File: config.mk
export PLATFORM = asap7
export DESIGN_NAME = alu_acc_core
export DESIGN_NICKNAME = d
export VERILOG_FILES = /design/src/rtl/alu_acc_core.sv
export SDC_FILE = /design/constraint.sdc
export NUM_CORES = 1
export LEC_CHECK = 0
export BUFFER_PORTS_ARGS = -buffer_cell BUFx2_ASAP7_75t_R
export CORE_MARGIN = 0.5
export CORE_UTILIZATION = 65
export CORNER = WC
export CTS_CLUSTER_DIAMETER = 40
export CTS_CLUSTER_SIZE = 28
export DETAILED_ROUTE_END_ITERATION = 12
export PLACE_DENSITY_LB_ADDON = 0.08
export SETUP_SLACK_MARGIN = 10.0
export SYNTH_ARGS = -nofsm -noshare
export SYNTH_HDL_FRONTEND = slang
export SYNTH_SLANG_ARGS = --single-unit
export TNS_END_PERCENT = 1
File: constraint.sdc
# times in ps, capacitances in fF
create_clock -name i_clk -period 1270 [get_ports i_clk]
set_input_delay 0 -clock i_clk [delete_from_list [all_inputs] [get_ports i_clk]]
set_output_delay 0 -clock i_clk [all_outputs]
set_load 3 [all_outputs]
File: src/rtl/alu_acc_core.sv
// Parametrised accumulator ALU with register file, C/Z/N/V flags and a shift-add multiplier.
// Optional build macro ALU_SAT_EN: ADD/SUB/ADC/SBB saturate on signed overflow.
module alu_acc_core #(
  parameter int unsigned DATA_W   = 8,
  parameter int unsigned RF_DEPTH = 4,
  localparam int unsigned RF_AW   = $clog2(RF_DEPTH)
) (
  input  logic              i_clk,
  input  logic              i_rst,
  input  logic              i_valid,
  output logic              o_ready,
  input  logic [3:0]        i_op,
  input  logic              i_src_sel,
  input  logic [RF_AW-1:0]  i_rf_addr,
  input  logic [DATA_W-1:0] i_mem_data,
  input  logic [DATA_W-1:0] i_imm,
  output logic [DATA_W-1:0] o_alu,
  output logic [DATA_W-1:0] o_acc,
  output logic [DATA_W-1:0] o_rf_data,
  output logic [DATA_W-1:0] o_mul_hi,
  output logic              o_carry,
  output logic              o_zero,
  output logic              o_neg,
  output logic              o_ovf,
  output logic              o_done
);

  localparam int unsigned Msb  = DATA_W - 1;
  localparam int unsigned CntW = $clog2(DATA_W);

  localparam logic [3:0] OpAdd = 4'd0;
  localparam logic [3:0] OpSub = 4'd1;
  localparam logic [3:0] OpAnd = 4'd2;
  localparam logic [3:0] OpOr  = 4'd3;
  localparam logic [3:0] OpXor = 4'd4;
  localparam logic [3:0] OpNot = 4'd5;
  localparam logic [3:0] OpLd  = 4'd6;
  localparam logic [3:0] OpAdc = 4'd7;
  localparam logic [3:0] OpSbb = 4'd8;
  localparam logic [3:0] OpShl = 4'd9;
  localparam logic [3:0] OpShr = 4'd10;
  localparam logic [3:0] OpRol = 4'd11;
  localparam logic [3:0] OpMul = 4'd12;
  localparam logic [3:0] OpSt  = 4'd13;
  localparam logic [3:0] OpLdi = 4'd14;

  localparam logic [0:0] StIdle = 1'b0;
  localparam logic [0:0] StMul  = 1'b1;

  logic [DATA_W-1:0]   acc_q, acc_d;
  logic [DATA_W-1:0]   mul_hi_q, mul_hi_d;
  logic                c_q, c_d, z_q, z_d, n_q, n_d, v_q, v_d;
  logic [0:0]          state_q, state_d;
  logic                done_q, done_d;
  logic [2*DATA_W-1:0] prod_q, prod_d;
  logic [DATA_W-1:0]   mcand_q, mcand_d;
  logic [CntW-1:0]     cnt_q, cnt_d;
  logic [DATA_W-1:0]   rf_q [RF_DEPTH];
  logic                rf_we;

  logic [DATA_W-1:0]   opb;
  logic [DATA_W:0]     add_full, sub_full;
  logic                add_ovf, sub_ovf;
  logic [DATA_W-1:0]   sat_val;
  logic [DATA_W-1:0]   res;
  logic                res_c, res_v, res_wr;
  logic [DATA_W:0]     hi_sum;
  logic [2*DATA_W-1:0] prod_next;
  logic                mul_last;

  assign opb = i_src_sel ? i_mem_data : rf_q[i_rf_addr];

  assign add_full = {1'b0, acc_q} + {1'b0, opb} + (DATA_W+1)'((i_op == OpAdc) & c_q);
  assign sub_full = {1'b0, acc_q} - {1'b0, opb} - (DATA_W+1)'((i_op == OpSbb) & c_q);
  assign add_ovf  = (acc_q[Msb] == opb[Msb]) && (add_full[Msb] != acc_q[Msb]);
  assign sub_ovf  = (acc_q[Msb] != opb[Msb]) && (sub_full[Msb] != acc_q[Msb]);
  // Overflow direction always follows the sign of A for both add and subtract.
  assign sat_val  = acc_q[Msb] ? {1'b1, {(DATA_W-1){1'b0}}} : {1'b0, {(DATA_W-1){1'b1}}};

  always_comb begin
    res    = acc_q;
    res_c  = c_q;
    res_v  = v_q;
    res_wr = 1'b1;
    case (i_op)
      OpAdd, OpAdc: begin
        res   = add_full[DATA_W-1:0];
        res_c = add_full[DATA_W];
        res_v = add_ovf;
`ifdef ALU_SAT_EN
        if (add_ovf) res = sat_val;
`endif
      end
      OpSub, OpSbb: begin
        res   = sub_full[DATA_W-1:0];
        res_c = sub_full[DATA_W];
        res_v = sub_ovf;
`ifdef ALU_SAT_EN
        if (sub_ovf) res = sat_val;
`endif
      end
      OpAnd: begin res = acc_q & opb; res_c = 1'b0; res_v = 1'b0; end
      OpOr:  begin res = acc_q | opb; res_c = 1'b0; res_v = 1'b0; end
      OpXor: begin res = acc_q ^ opb; res_c = 1'b0; res_v = 1'b0; end
      OpNot: begin res = ~opb;        res_c = 1'b0; res_v = 1'b0; end
      OpLd:  res = opb;
      OpLdi: res = i_imm;
      OpShl: begin res = {acc_q[Msb-1:0], 1'b0}; res_c = acc_q[Msb]; res_v = 1'b0; end
      OpShr: begin res = {1'b0, acc_q[Msb:1]};   res_c = acc_q[0];   res_v = 1'b0; end
      OpRol: begin res = {acc_q[Msb-1:0], c_q};  res_c = acc_q[Msb]; res_v = 1'b0; end
      default: res_wr = 1'b0;
    endcase
  end

  // Right-shifting shift-add: low half starts as the multiplier and drains out as product bits.
  assign hi_sum    = {1'b0, prod_q[2*DATA_W-1:DATA_W]} + (prod_q[0] ? {1'b0, mcand_q} : '0);
  assign prod_next = {hi_sum, prod_q[DATA_W-1:1]};
  assign mul_last  = (cnt_q == CntW'(DATA_W - 1));

  always_comb begin
    acc_d    = acc_q;
    mul_hi_d = mul_hi_q;
    c_d      = c_q;
    z_d      = z_q;
    n_d      = n_q;
    v_d      = v_q;
    state_d  = state_q;
    done_d   = 1'b0;
    prod_d   = prod_q;
    mcand_d  = mcand_q;
    cnt_d    = cnt_q;
    rf_we    = 1'b0;
    case (state_q)
      StIdle: begin
        if (i_valid) begin
          if (i_op == OpMul) begin
            state_d = StMul;
            mcand_d = acc_q;
            prod_d  = {{DATA_W{1'b0}}, opb};
            cnt_d   = '0;
          end else if (i_op == OpSt) begin
            rf_we = 1'b1;
          end else if (res_wr) begin
            acc_d = res;
            c_d   = res_c;
            v_d   = res_v;
            z_d   = (res == '0);
            n_d   = res[Msb];
          end
        end
      end
      StMul: begin
        prod_d = prod_next;
        cnt_d  = cnt_q + CntW'(1);
        if (mul_last) begin
          state_d  = StIdle;
          acc_d    = prod_next[DATA_W-1:0];
          mul_hi_d = prod_next[2*DATA_W-1:DATA_W];
          c_d      = |prod_next[2*DATA_W-1:DATA_W];
          v_d      = 1'b0;
          z_d      = (prod_next == '0);
          n_d      = prod_next[Msb];
          done_d   = 1'b1;
        end
      end
      default: state_d = StIdle;
    endcase
  end

  always_ff @(posedge i_clk or posedge i_rst) begin
    if (i_rst) begin
      acc_q    <= '0;
      mul_hi_q <= '0;
      c_q      <= 1'b0;
      z_q      <= 1'b0;
      n_q      <= 1'b0;
      v_q      <= 1'b0;
      state_q  <= StIdle;
      done_q   <= 1'b0;
      prod_q   <= '0;
      mcand_q  <= '0;
      cnt_q    <= '0;
    end else begin
      acc_q    <= acc_d;
      mul_hi_q <= mul_hi_d;
      c_q      <= c_d;
      z_q      <= z_d;
      n_q      <= n_d;
      v_q      <= v_d;
      state_q  <= state_d;
      done_q   <= done_d;
      prod_q   <= prod_d;
      mcand_q  <= mcand_d;
      cnt_q    <= cnt_d;
    end
  end

  always_ff @(posedge i_clk or posedge i_rst) begin
    if (i_rst) begin
      for (int i = 0; i < RF_DEPTH; i++) rf_q[i] <= '0;
    end else if (rf_we) begin
      rf_q[i_rf_addr] <= acc_q;
    end
  end

  assign o_ready   = (state_q == StIdle);
  assign o_alu     = res;
  assign o_acc     = acc_q;
  assign o_rf_data = rf_q[i_rf_addr];
  assign o_mul_hi  = mul_hi_q;
  assign o_carry   = c_q;
  assign o_zero    = z_q;
  assign o_neg     = n_q;
  assign o_ovf     = v_q;
  assign o_done    = done_q;

endmodule

==> metrics.md, run 1 <==
| Metric | Value |
|---|---|
| Die outline height | 12.9 um |
| Critical path buffer and inverter count | 4 |
| Min setup slack post-route | 286 ps |
| Flip-flop and latch area | 30.3 um2 |
| Floorplan row count | 43 |
| Critical path capture point type | output pin |
| Wire length of the first global-routing pass | 3290 um |
| Share of power burned in combinational logic | 0.593 |
| Final count of hold timing violations | 0 |
| Final worst clock skew | 6.77 ps |
| Sw Ratio | 0.437 |
| Leftover overflow at the end of global routing | 0 |
| Net switching power of the design | 0.168 mW |
| Part of the total power dissipated in the clock network | 0.100 |
| Cell internal pwr | 0.215 mW |
| WL M2 | around 650 um |
| Initial DRC Count | 187 |
| Final-report max-slew violation count | 0 |
| Clock-pin slew on the worst setup and hold paths | 38 ps |
| Routability Congestion | 0.657 |
| Outcome | completed |
| Initial DRT Pass Iterations | 4 |
| Drt via density | 8.18 |
| Category of the critical setup timing path | reg2out |
| Proportion of synthesized flip-flops having asynchronous set or reset | 1.00 |
| Unique cell type count in the Yosys netlist | 49 |
| X dimension of the die | about 13 um |
| Relative max-transition margin | 0.266 |
| Element type at the critical path start | flop |
| Required @ worst endpoint | around 1300 ps |
| Number of buffers added by the clock tree synthesis step | 9 |
| Non-filler cells in the finished layout | about 890 |
| Worst ir drop on vdd | 1.98 mV |
| Maximum Capacitance Violations | 0 |
| Number of buffers inserted to repair setup after CTS | 0 |
| Setup_tns | 0 ps |
| Routed wire per std cell | 2.38 um |
| Largest net degree at the start of global routing | 47 |
| Sequence of cells on the critical path | NAND2x1, OA211x2, AO211x2, NAND2x1, INVx1, FAx1, INVx1, FAx1, AND3x1, AOI221x1, AO221x1, AO221x1, AO21x1, AO21x1, AND2x2, AO221x2, INVx4, BUFx2 |
| Slowest stage cell, crit path | DFFASRHQNx1_ASAP7_75t_R |
| Initial Util | 0.668 |
| DIE AREA | 166 um2 |
| Register bit total from synthesis | 80 |
| Sequential fraction of the synthesis area | 0.330 |
| Mapped cell area | 91.8 um2 |
| Biggest area contributors in the synthesized netlist | DFFASRHQNx1_ASAP7_75t_R 33%, OA21x2_ASAP7_75t_R 7.2%, NAND2x1_ASAP7_75t_R 6.2% |
| Area growth, synth to finish | 9.42% |
| Max stage delay on crit path | around 100 ps |
| Placed wire-length estimate after detailed placement | between 1500 and 2000 um |
| Area of the multi-input gates | 53.8 um2 |
| Setup slack at placement | 272 ps |
| Top routing layer used | M5 |
| Fraction of final layout cells sized beyond drive strength 1 | 0.357 |
| Yosys top cell by area | DFFASRHQNx1_ASAP7_75t_R |
| Mean Syn Cell Area | 0.132 um2 |
| Commonest cells in the synthesized netlist | 80 x DFFASRHQNx1_ASAP7_75t_R, 68 x INVx1_ASAP7_75t_R, 65 x NAND2x1_ASAP7_75t_R, 65 x OA21x2_ASAP7_75t_R, 50 x AO21x1_ASAP7_75t_R |
| Setup repair after global routing missed its margin | no |
| Post-layout net count | 840 |
| Count of synthesis-stage warnings from yosys | 1 |
| Via count | 7302 |
| Maximum clock path buffer count | 2 |
| Cell count after synthesis | 693 |
| Via count of the first global-routing pass | 6337 |
| Time the final worst path needs with I/O delays and setup | 984 ps |
| Final critical-path share of the clock period | 0.775 |
| Filler cell count in the final layout | approximately 730 |
| Largest delay share family, worst path | compound AO/OA/AOI/OAI gates |
| Highest clock rate | a little over 1000 MHz |
| Post-route total power | ~0.38 mW |
| Data arrival at the endpoint of the critical path | 984 ps |
| Aggregate routed wire length | 2130 um |
| Final setup vio count | 0 |
| Leakage | about 950 nW |
| Post-placement cell count | 875 |
| Area share of the largest cell type after synthesis | 0.330 |
| Count of antenna-violating nets left after detailed routing | 0 |
| Post-Route Hold Slack | 2.80 ps |
| Root buffer cell | BUFx4_ASAP7_75t_R |
| H-tree level count | 3 |
| Number of input and output port buffers inserted | 63 |
| Core outline area | 137 um2 |
| All-Layer GR Usage | 0.160 |
| Antenna cells | 0 |
| Clock tree from TritonCTS | built |
| Remaining routing DRC violations | 0 |
| Sequential group share of total power | 0.307 |
| M4 WL post-DR | 331 um |
| Insertion delay to the later sink of the worst-skew pair | 94 ps |
| Power per cell area | approximately 3800 nW/um2 |
| Hold Path Class | in2async |
| Commonest register cell after synthesis | DFFASRHQNx1_ASAP7_75t_R |
| Worst Tran Pin Value | 235 ps |
| Total I/O pin count | 64 |
| Length of routed M3 wiring | 1100 um |
| Sinks on the clock net | 80 |
| Top-count cell post-synth | DFFASRHQNx1_ASAP7_75t_R |
| Maximum net fanout on the critical path | 5 |
[worst register-to-register path: stages (launching register included)]
cell and delay (ps):
DFFASRHQNx1_ASAP7_75t_R 164, OR3x1_ASAP7_75t_R 95, OA33x2_ASAP7_75t_R 75, OAI21x1_ASAP7_75t_R 18, FAx1_ASAP7_75t_R 37, FAx1_ASAP7_75t_R 53
FAx1_ASAP7_75t_R 55, INVx1_ASAP7_75t_R 34, FAx1_ASAP7_75t_R 134, AND5x1_ASAP7_75t_R 84, AND4x1_ASAP7_75t_R 58, AND4x1_ASAP7_75t_R 51
AO21x1_ASAP7_75t_R 29, AO31x2_ASAP7_75t_R 37
[registers in the layout, indices dropped and copies added (netlist names)]
signal and cells:
cnt_q 3, mcand_q 8, o_acc 8, o_mul_hi 8, o_ovf 1, prod_q 16, state_q 1, o_zero 1
rf_q 32, o_done 1, o_carry 1
[cells in the final DEF, fill, tap and decap left out, drive strengths merged, types with 12 or more instances in the layout]
cell type | Yosys | final
BUF | 49 | 81
DFFASRHQN | 80 | 80
TIEHI | 1 | 80
INV | 74 | 77
NAND2 | 65 | 65
OA21 | 65 | 65
AO21 | 50 | 50
AND2 | 42 | 42
OR3 | 28 | 28
OR2 | 22 | 22
NOR2 | 20 | 20
OAI21 | 20 | 20
AND3 | 19 | 19
OA211 | 18 | 18
XNOR2 | 17 | 17
AND4 | 13 | 13
AO221 | 13 | 13
AOI21 | 12 | 12
[power groups by stage]
| stage | Combinational [mW] | Sequential, mW | Clock (mW) |
|---|---|---|---|
| final | 0.227 | 0.118 | 0.0385 |
| after global routing | 0.236 | 0.119 | 0.0406 |
| after CTS | 0.226 | 0.117 | 0.0386 |
| after detailed placement | 0.225 | 0.118 | 0 |
| after global placement | 0.222 | 0.118 | 0 |
| after floorplan | 0.202 | 0.106 | 0 |
[cells by family (layout without fill, tap and decap cells)]
logic type,count (synthesis),after routing,synth area share
xor gates and xnor gates,19,19,0.0335
and+or+nand+nor,219,219,0.215
other,1,80,0.000477
DFF,80,80,0.330
buffers and inverters,123,158,0.0826
AOI/OAI and AO/OA,234,234,0.305
adders and majority gates,17,17,0.0330
[stage by stage]
stage          utilization  instance area [um2]
2_1_floorplan            -                 95.2
3_3_place_gp         0.717                 98.4
3_5_place_dp         0.717                 98.4
4_1_cts              0.731                  100
5_1_grt              0.731                  100
6_report             0.731                  100
[layout make-up]
cell class | count | area share
clock buffers | 12 | 0.0150
clock inverters | 3 | 0.00276
inverters | 74 | 0.0344
multi-input cells | 489 | 0.536
flip-flops and latches | 80 | 0.302
well taps | 86 | 0.0250
tie cells | 80 | 0.0348
repair buffers | 69 | 0.0501
[routing by layer]
layer	global-route usage	up-vias
M2	0.379	3989
M1	-	2542
M5	0.0277	0
M3	0.330	712
M6	0	0
M7	0	-
M4	0.0438	59
[final timing paths]
kind	startpoint	end	slack [ps]	depth (start not counted)
worst min register to register	o_carry$_DFFE_PP0P_	o_carry$_DFFE_PP0P_	88	1
worst max-delay path	rf_q[8]$_DFFE_PP0P_	o_alu[7]	286	18
worst min-delay path	i_rst	rf_q[23]$_DFFE_PP0P_	3	4
worst max register to register	prod_q[0]$_DFFE_PP0P_	o_zero$_DFFE_PP0P_	320	13
min in group i_clk	i_valid	o_acc[7]$_DFFE_PP0P_	8	4
max in group asynchronous	i_rst	o_mul_hi[6]$_DFFE_PP0P_	1043	5
[timing repair]
item | 4_1_cts | 5_1_grt
hold buffers | 3 | 0
resized for setup | 0 | 0
endpoints found under the hold margin | 49 | 0
Note: power is estimated with default switching activity, not from simulation.
==> run 2, diff against run 1 <==
--- a/config.mk
+++ b/config.mk
@@ -7,7 +7,7 @@
 export LEC_CHECK = 0
 export BUFFER_PORTS_ARGS = -buffer_cell BUFx2_ASAP7_75t_R
 export CORE_MARGIN = 0.5
-export CORE_UTILIZATION = 65
+export CORE_UTILIZATION = 55
 export CORNER = WC
 export CTS_CLUSTER_DIAMETER = 40
 export CTS_CLUSTER_SIZE = 28
==> constraint.sdc (replaced) <==
# times in ps, capacitances in fF
create_clock -name i_clk -period 790 [get_ports i_clk]
set_input_delay 0 -clock i_clk [delete_from_list [all_inputs] [get_ports i_clk]]
set_output_delay 0 -clock i_clk [all_outputs]
set_load 3 [all_outputs]
==> metrics.md, run 2 (synthesized netlist as in run 1, its figures left out) <==
| Metric | Value |
|---|---|
| Outcome | finished, violations left (was completed) |
| Violations in the final reports | negative setup slack |
| Category of the critical setup timing path | reg2out (unchanged) |
| Post-placement cell count | 933 (was 875) |
| Data arrival at the endpoint of the critical path | 908 ps (was 984 ps) |
| Setup_tns | -814 ps (was 0 ps) |
| Root buffer cell | BUFx4_ASAP7_75t_R (unchanged) |
| Count of cells along the worst register-to-register path | 19 (was 13) |
| Post-layout net count | 903 (was 840) |
| X dimension of the die | 13.9 um (was 12.9 um) |
| Count of antenna-violating nets left after detailed routing | 0 (unchanged) |
| Fraction of final layout cells sized beyond drive strength 1 | 0.409 (was 0.357) |
| Total non-filler cell area in the finished layout | 106 um2 (was 100 um2) |
| Flip-flop and latch area | 30.3 um2 (unchanged) |
| DIE AREA | 194 um2 (was 166 um2) |
| Insertion delay to the later sink of the worst-skew pair | 96 ps (was 94 ps) |
| Final count of hold timing violations | 0 (unchanged) |
| Required @ worst endpoint | 790 ps (was 1270 ps) |
| Length of routed M3 wiring | 1140 um (was 1100 um) |
| Highest clock rate | 1100 MHz |
| Worst Tran Pin Value | 243 ps (was 235 ps) |
| Clock-pin slew on the worst setup and hold paths | 39 ps (was 38 ps) |
| Core outline area | 163 um2 (was 137 um2) |
| Time the final worst path needs with I/O delays and setup | 908 ps |
| Initial DRC Count | 196 (was 187) |
| Leakage | 1040 nW (was 954 nW) |
| Non-filler cells in the finished layout | 965 (was 893) |
| Placed wire-length estimate after detailed placement | 1690 um (was 1570 um) |
| Final critical-path share of the clock period | 1.15 |
| Critical path capture point type | output pin (unchanged) |
| Drt via density | 7.76 (was 8.18) |
| Remaining routing DRC violations | 0 (unchanged) |
| Antenna cells | 0 (unchanged) |
| Initial DRT Pass Iterations | 6 (was 4) |
| Maximum clock path buffer count | 2 (unchanged) |
| Placed Area | 103 um2 (was 98.4 um2) |
| Initial Util | 0.563 (was 0.668) |
| Power per cell area | 6150 nW/um2 (was 3820 nW/um2) |
| WL M2 | 769 um (was 654 um) |
| Register name with the most flops | rf_q (unchanged) |
| Final setup vio count | 12 (was 0) |
| Final worst clock skew | 7.02 ps (was 6.77 ps) |
| Min setup slack post-route | -118 ps (was 286 ps) |
| Via count | 7490 (was 7302) |
| Area of the multi-input gates | 53.9 um2 (was 53.8 um2) |
| Routed wire per std cell | 2.34 um (was 2.38 um) |
| All-Layer GR Usage | 0.144 (was 0.160) |
| Total I/O pin count | 64 (unchanged) |
| Setup repair after global routing missed its margin | yes (was no) |
| Worst ir drop on vdd | 1.89 mV (was 1.98 mV) |
| Clock tree from TritonCTS | built (unchanged) |
| Maximum net fanout on the critical path | 5 (unchanged) |
| Element type at the critical path start | flop (unchanged) |
| Filler cell count in the final layout | 952 (was 729) |
| Number of buffers added by the clock tree synthesis step | 9 (unchanged) |
| Number of input and output port buffers inserted | 63 (unchanged) |
| Top routing layer used | M5 (unchanged) |
| H-tree level count | 3 (unchanged) |
| Relative max-transition margin | 0.240 (was 0.266) |
| M4 WL post-DR | 288 um (was 331 um) |
| Final-report max-slew violation count | 0 (unchanged) |
| Die outline height | 13.9 um (was 12.9 um) |
| Wire length of the first global-routing pass | 3500 um (was 3290 um) |
| Commonest non-fill, non-tap cell in the layout | BUFx2_ASAP7_75t_R |
| Largest registers ranked by flip-flop count | rf_q (32), prod_q (16) (unchanged) |
| Aggregate routed wire length | 2260 um (was 2130 um) |
| Leftover overflow at the end of global routing | 0 (unchanged) |
| Floorplan row count | 47 (was 43) |
| Number of flip-flops under the largest register name | 32 (unchanged) |
| Most used cells in the layout excluding fill and tap cells | 123 x BUFx2_ASAP7_75t_R, 80 x DFFASRHQNx1_ASAP7_75t_R, 80 x TIEHIx1_ASAP7_75t_R, 65 x OA21x2_ASAP7_75t_R (was 80 x DFFASRHQNx1_ASAP7_75t_R, 80 x TIEHIx1_ASAP7_75t_R, 69 x BUFx2_ASAP7_75t_R, 67 x INVx1_ASAP7_75t_R) |
| Area growth, synth to finish | 15.2% (was 9.42%) |
| Routability Congestion | 0.620 (was 0.657) |
| Hold Path Class | in2async (unchanged) |
| Via count of the first global-routing pass | 6722 (was 6337) |
| Maximum Capacitance Violations | 0 (unchanged) |
| Largest net degree at the start of global routing | 52 (was 47) |
| Sinks on the clock net | 80 (unchanged) |
-- run 2: worst paths after layout --
check,slack [ps],startpoint,endpoint
max,-118,rf_q[8]$_DFFE_PP0P_,o_alu[7]
min,1,i_rst,rf_q[4]$_DFFE_PP0P_
max reg2reg,-67,rf_q[8]$_DFFE_PP0P_,o_acc[7]$_DFFE_PP0P_
min reg2reg,85,prod_q[13]$_DFFE_PP0P_,prod_q[13]$_DFFE_PP0P_
max in group asynchronous,563,i_rst,o_mul_hi[5]$_DFFE_PP0P_
min in group i_clk,3,i_op[2],o_carry$_DFFE_PP0P_
-- run 2: routing by layer --
layer	vias to the layer above	GRT usage
M1	2671	-
M2	4115	0.340
M3	642	0.299
M4	62	0.0314
M5	0	0.0297
M6	0	0
M7	-	0
-- run 2: area by class of cell --
| class | instances | share of cell area |
|---|---|---|
| tie cells | 80 | 0.0331 |
| well taps | 94 | 0.0259 |
| inverters | 74 | 0.0331 |
| multi-input cells | 489 | 0.510 |
| clock inverters | 5 | 0.00441 |
| flip-flops and latches | 80 | 0.287 |
| clock buffers | 11 | 0.0123 |
| repair buffers | 132 | 0.0944 |
-- run 2: power breakdown --
group	leakage, nW	switching (mW)	internal, mW
combinational	796	0.210	0.198
clock	30.2	0.0347	0.0264
sequential	210	0.0376	0.143
total	1040	0.282	0.368
-- run 2: worst max-delay path, cell delays in order (launching register included) --
cell and delay, ps:
DFFASRHQNx1_ASAP7_75t_R 96, NAND2x1_ASAP7_75t_R 17, OA211x2_ASAP7_75t_R 58, AO211x2_ASAP7_75t_R 44
NAND2x2_ASAP7_75t_R 20, INVx2_ASAP7_75t_R 16, FAx1_ASAP7_75t_R 31, INVx1_ASAP7_75t_R 31
FAx1_ASAP7_75t_R 65, AND3x1_ASAP7_75t_R 54, AOI221x1_ASAP7_75t_R 26, AO221x1_ASAP7_75t_R 53
AO221x1_ASAP7_75t_R 59, AO21x1_ASAP7_75t_R 44, AO21x1_ASAP7_75t_R 41, AND2x2_ASAP7_75t_R 34
AO221x2_ASAP7_75t_R 61, INVx4_ASAP7_75t_R 15, BUFx6f_ASAP7_75t_R 23, BUFx6f_ASAP7_75t_R 22
-- run 2: timing repair --
action,CTS,global route
pin swaps,14,10
endpoints found under the hold margin,55,0
resized for setup,9,0
endpoints found under the setup margin,13,15
hold buffers,6,0
setup buffers,8,2
gates cloned,0,0
-- run 2: stage by stage --
| stage | hold slack [ps] | utilization | power (mW) | worst slack [ps] |
|---|---|---|---|---|
| 2_1_floorplan | 37.3 | - | 0.497 | -67.2 |
| 3_3_place_gp | 69.3 | 0.629 | 0.574 | -28.6 |
| 3_5_place_dp | 69.1 | 0.629 | 0.578 | -44.3 |
| 4_1_cts | 0.829 | 0.648 | 0.646 | -125 |
| 5_1_grt | 0.553 | 0.648 | 0.672 | -154 |
| 6_report | 1.10 | 0.648 | 0.651 | -118 |
==> run 3, diff against run 2 <==
--- a/config.mk
+++ b/config.mk
@@ -7,7 +7,7 @@
 export LEC_CHECK = 0
 export BUFFER_PORTS_ARGS = -buffer_cell BUFx2_ASAP7_75t_R
 export CORE_MARGIN = 0.5
-export CORE_UTILIZATION = 55
+export CORE_UTILIZATION = 65
 export CORNER = WC
 export CTS_CLUSTER_DIAMETER = 40
 export CTS_CLUSTER_SIZE = 28
==> constraint.sdc (replaced) <==
# times in ps, capacitances in fF
create_clock -name i_clk -period 1099 [get_ports i_clk]
set_input_delay 0 -clock i_clk [delete_from_list [all_inputs] [get_ports i_clk]]
set_output_delay 0 -clock i_clk [all_outputs]
set_load 0.5 [all_outputs]
==> metrics.md, run 3 (synthesized netlist as in run 1, its figures left out) <==
| Metric | Value |
|---|---|
| Outcome | completed (was finished, violations left) |
| Count of cells along the worst register-to-register path | 18 (was 19) |
| Slowest stage cell, crit path | DFFASRHQNx1_ASAP7_75t_R (unchanged) |
| Floorplan row count | 43 (was 47) |
| Routed wire per std cell | 2.36 um (was 2.34 um) |
| Element type at the critical path start | flop (unchanged) |
| Data arrival at the endpoint of the critical path | 996 ps (was 908 ps) |
| Drt via density | 8.14 (was 7.76) |
| Most used cells in the layout excluding fill and tap cells | 80 x DFFASRHQNx1_ASAP7_75t_R, 80 x TIEHIx1_ASAP7_75t_R, 70 x BUFx2_ASAP7_75t_R, 67 x INVx1_ASAP7_75t_R (was 123 x BUFx2_ASAP7_75t_R, 80 x DFFASRHQNx1_ASAP7_75t_R, 80 x TIEHIx1_ASAP7_75t_R, 65 x OA21x2_ASAP7_75t_R) |
| Count of antenna-violating nets left after detailed routing | 0 (unchanged) |
| Power per cell area | 4260 nW/um2 (was 6150 nW/um2) |
| Initial DRT Pass Iterations | 4 (was 6) |
| Number of flip-flops under the largest register name | 32 (unchanged) |
| Non-filler cells in the finished layout | 894 (was 965) |
| Register name with the most flops | rf_q (unchanged) |
| All-Layer GR Usage | 0.158 (was 0.144) |
| WL M2 | 697 um (was 769 um) |
| Sinks on the clock net | 80 (unchanged) |
| Wire length of the first global-routing pass | 3260 um (was 3500 um) |
| Worst Tran Pin Value | 227 ps (was 243 ps) |
| Hold Path Class | in2async (unchanged) |
| Total non-filler cell area in the finished layout | 100 um2 (was 106 um2) |
| Final count of hold timing violations | 0 (unchanged) |
| Placed wire-length estimate after detailed placement | 1560 um (was 1690 um) |
| Remaining routing DRC violations | 0 (unchanged) |
| Total I/O pin count | 64 (unchanged) |
| Core outline area | 137 um2 (was 163 um2) |
| Initial Util | 0.668 (was 0.563) |
| Reg2Reg Setup Slack | 155 ps (was -67 ps) |
| DIE AREA | 166 um2 (was 194 um2) |
| Die outline height | 12.9 um (was 13.9 um) |
| Clock tree from TritonCTS | built (unchanged) |
| Area growth, synth to finish | 9.48% (was 15.2%) |
| Setup repair after global routing missed its margin | no (was yes) |
| Final worst clock skew | 6.72 ps (was 7.02 ps) |
| Worst ir drop on vdd | 2.32 mV (was 1.89 mV) |
| Post-Route Hold Slack | 1.02 ps (was 1.10 ps) |
| Setup_tns | 0 ps (was -814 ps) |
| Maximum clock path buffer count | 2 (unchanged) |
| Relative max-transition margin | 0.291 (was 0.240) |
| Insertion delay to the later sink of the worst-skew pair | 95 ps (was 96 ps) |
| Sequence of cells on the critical path | NAND2x1, OA211x2, AO211x2, NAND2x1, INVx1, FAx1, INVx1, FAx1, AND3x1, AOI221x1, AO221x1, AO221x1, AO21x1, AO21x1, AND2x2, AO221x2, INVx4, BUFx2 (was NAND2x1, OA211x2, AO211x2, NAND2x2, INVx2, FAx1, INVx1, FAx1, AND3x1, AOI221x1, AO221x1, AO221x1, AO21x1, AO21x1, AND2x2, AO221x2, INVx4, BUFx6f, BUFx6f) |
| H-tree level count | 3 (unchanged) |
| Number of input and output port buffers inserted | 63 (unchanged) |
| Time the final worst path needs with I/O delays and setup | roughly 1000 ps |
| Leakage | 954 nW (was 1040 nW) |
| Highest clock rate | 1000 MHz |
| Via count | 7273 (was 7490) |
| Maximum Capacitance Violations | 0 (unchanged) |
| Antenna cells | 0 (unchanged) |
| Post-layout net count | 841 (was 903) |
| Category of the critical setup timing path | reg2out (unchanged) |
| Aggregate routed wire length | 2110 um (was 2260 um) |
| Largest net degree at the start of global routing | 50 (was 52) |
| Critical path capture point type | output pin (unchanged) |
| Post-placement cell count | 876 (was 933) |
| Fraction of final layout cells sized beyond drive strength 1 | 0.358 (was 0.409) |
| M4 WL post-DR | 295 um (was 288 um) |
| Placed Area | 98.5 um2 (was 103 um2) |
| X dimension of the die | 12.9 um (was 13.9 um) |
| Final-report max-slew violation count | 0 (unchanged) |
| Largest registers ranked by flip-flop count | rf_q (32), prod_q (16) (unchanged) |
| Leftover overflow at the end of global routing | 0 (unchanged) |
| Required @ worst endpoint | 1099 ps (was 790 ps) |
| Final setup vio count | 0 (was 12) |
| Max stage delay on crit path | 103 ps (was 96 ps) |
| Via count of the first global-routing pass | 6293 (was 6722) |
| Initial DRC Count | 178 (was 196) |
| Final critical-path share of the clock period | 0.906 |
| Clock-pin slew on the worst setup and hold paths | 38 ps (was 39 ps) |
| Number of buffers added by the clock tree synthesis step | 9 (unchanged) |
| Root buffer cell | BUFx4_ASAP7_75t_R (unchanged) |
| Length of routed M3 wiring | 1080 um (was 1140 um) |
| Post-route total power | 0.428 mW (was 0.651 mW) |
| Routability Congestion | 0.630 (was 0.620) |
| Post-CTS Resized | 0 (was 9) |
| Maximum net fanout on the critical path | 5 (unchanged) |
==> run 3: cell types whose count changed in the layout (fill, tap and decap cells not counted) <==
| cell | delta |
|---|---|
| AND2x2_ASAP7_75t_R | +1 |
| AND2x4_ASAP7_75t_R | -1 |
| BUFx2_ASAP7_75t_R | -53 |
| BUFx3_ASAP7_75t_R | -5 |
| BUFx6f_ASAP7_75t_R | -4 |
| BUFx8_ASAP7_75t_R | +1 |
| INVx1_ASAP7_75t_R | +3 |
| INVx2_ASAP7_75t_R | -3 |
| INVx3_ASAP7_75t_R | -1 |
| INVx5_ASAP7_75t_R | -1 |
| NAND2x1_ASAP7_75t_R | +1 |
| NAND2x2_ASAP7_75t_R | -1 |
==> run 3: power by group <==
group | total, mW | switching (mW) | internal, mW
Clock | 0.0440 | 0.0234 | 0.0206
Combinational | 0.248 | 0.123 | 0.124
Sequential | 0.136 | 0.0331 | 0.103
Total | 0.428 | 0.180 | 0.248
==> run 3: routing by layer <==
metal,global-route usage,share of wire,vias to the layer above
M7,0,0,-
M6,0,0,0
M5,0.0214,0.017,0
M4,0.0407,0.14,56
M3,0.329,0.51,694
M2,0.378,0.33,3978
M1,-,-,2545
==> run 3: worst max-delay path, delay by kind of cell (launching register included) <==
kind                       cells  cell delay [ps]
adders and majority gates      2              123
buffers and inverters          4              124
and+or+nand+nor                4              151
DFF                            1              103
AOI/OAI and AO/OA              8              397
==> run 3: final timing paths <==
kind                                        start                     end
setup reg to reg              rf_q[8]$_DFFE_PP0P_    o_acc[7]$_DFFE_PP0P_
min in group i_clk                        i_op[0]     o_carry$_DFFE_PP0P_
hold reg to reg            prod_q[13]$_DFFE_PP0P_  prod_q[13]$_DFFE_PP0P_
max in group asynchronous                   i_rst    rf_q[10]$_DFFE_PP0P_
hold / removal                              i_rst  mcand_q[3]$_DFFE_PP0P_
setup / recovery              rf_q[8]$_DFFE_PP0P_                o_alu[7]
==> run 3: layout make-up <==
class | instances | area, um2
timing repair buffer | 70 | 5.10
multi-input combinational | 489 | 53.8
clock buffer | 12 | 1.47
inverter | 74 | 3.46
tie | 80 | 3.50
sequential | 80 | 30.3
clock inverter | 3 | 0.292
fill | 743 | 36.8
tap | 86 | 2.51
==> run 3: metrics by stage <==
step                utilization  setup slack, ps
floorplan                     -              229
global placement          0.717              199
detailed placement        0.717              174
CTS                       0.732              115
global route              0.732             86.5
finish                    0.732              103
==> run 3: timing repair <==
| action | CTS | global route |
|---|---|---|
| hold buffers | 3 | 0 |
| setup buffers | 0 | 0 |
| hold endpoints to repair | 52 | 0 |
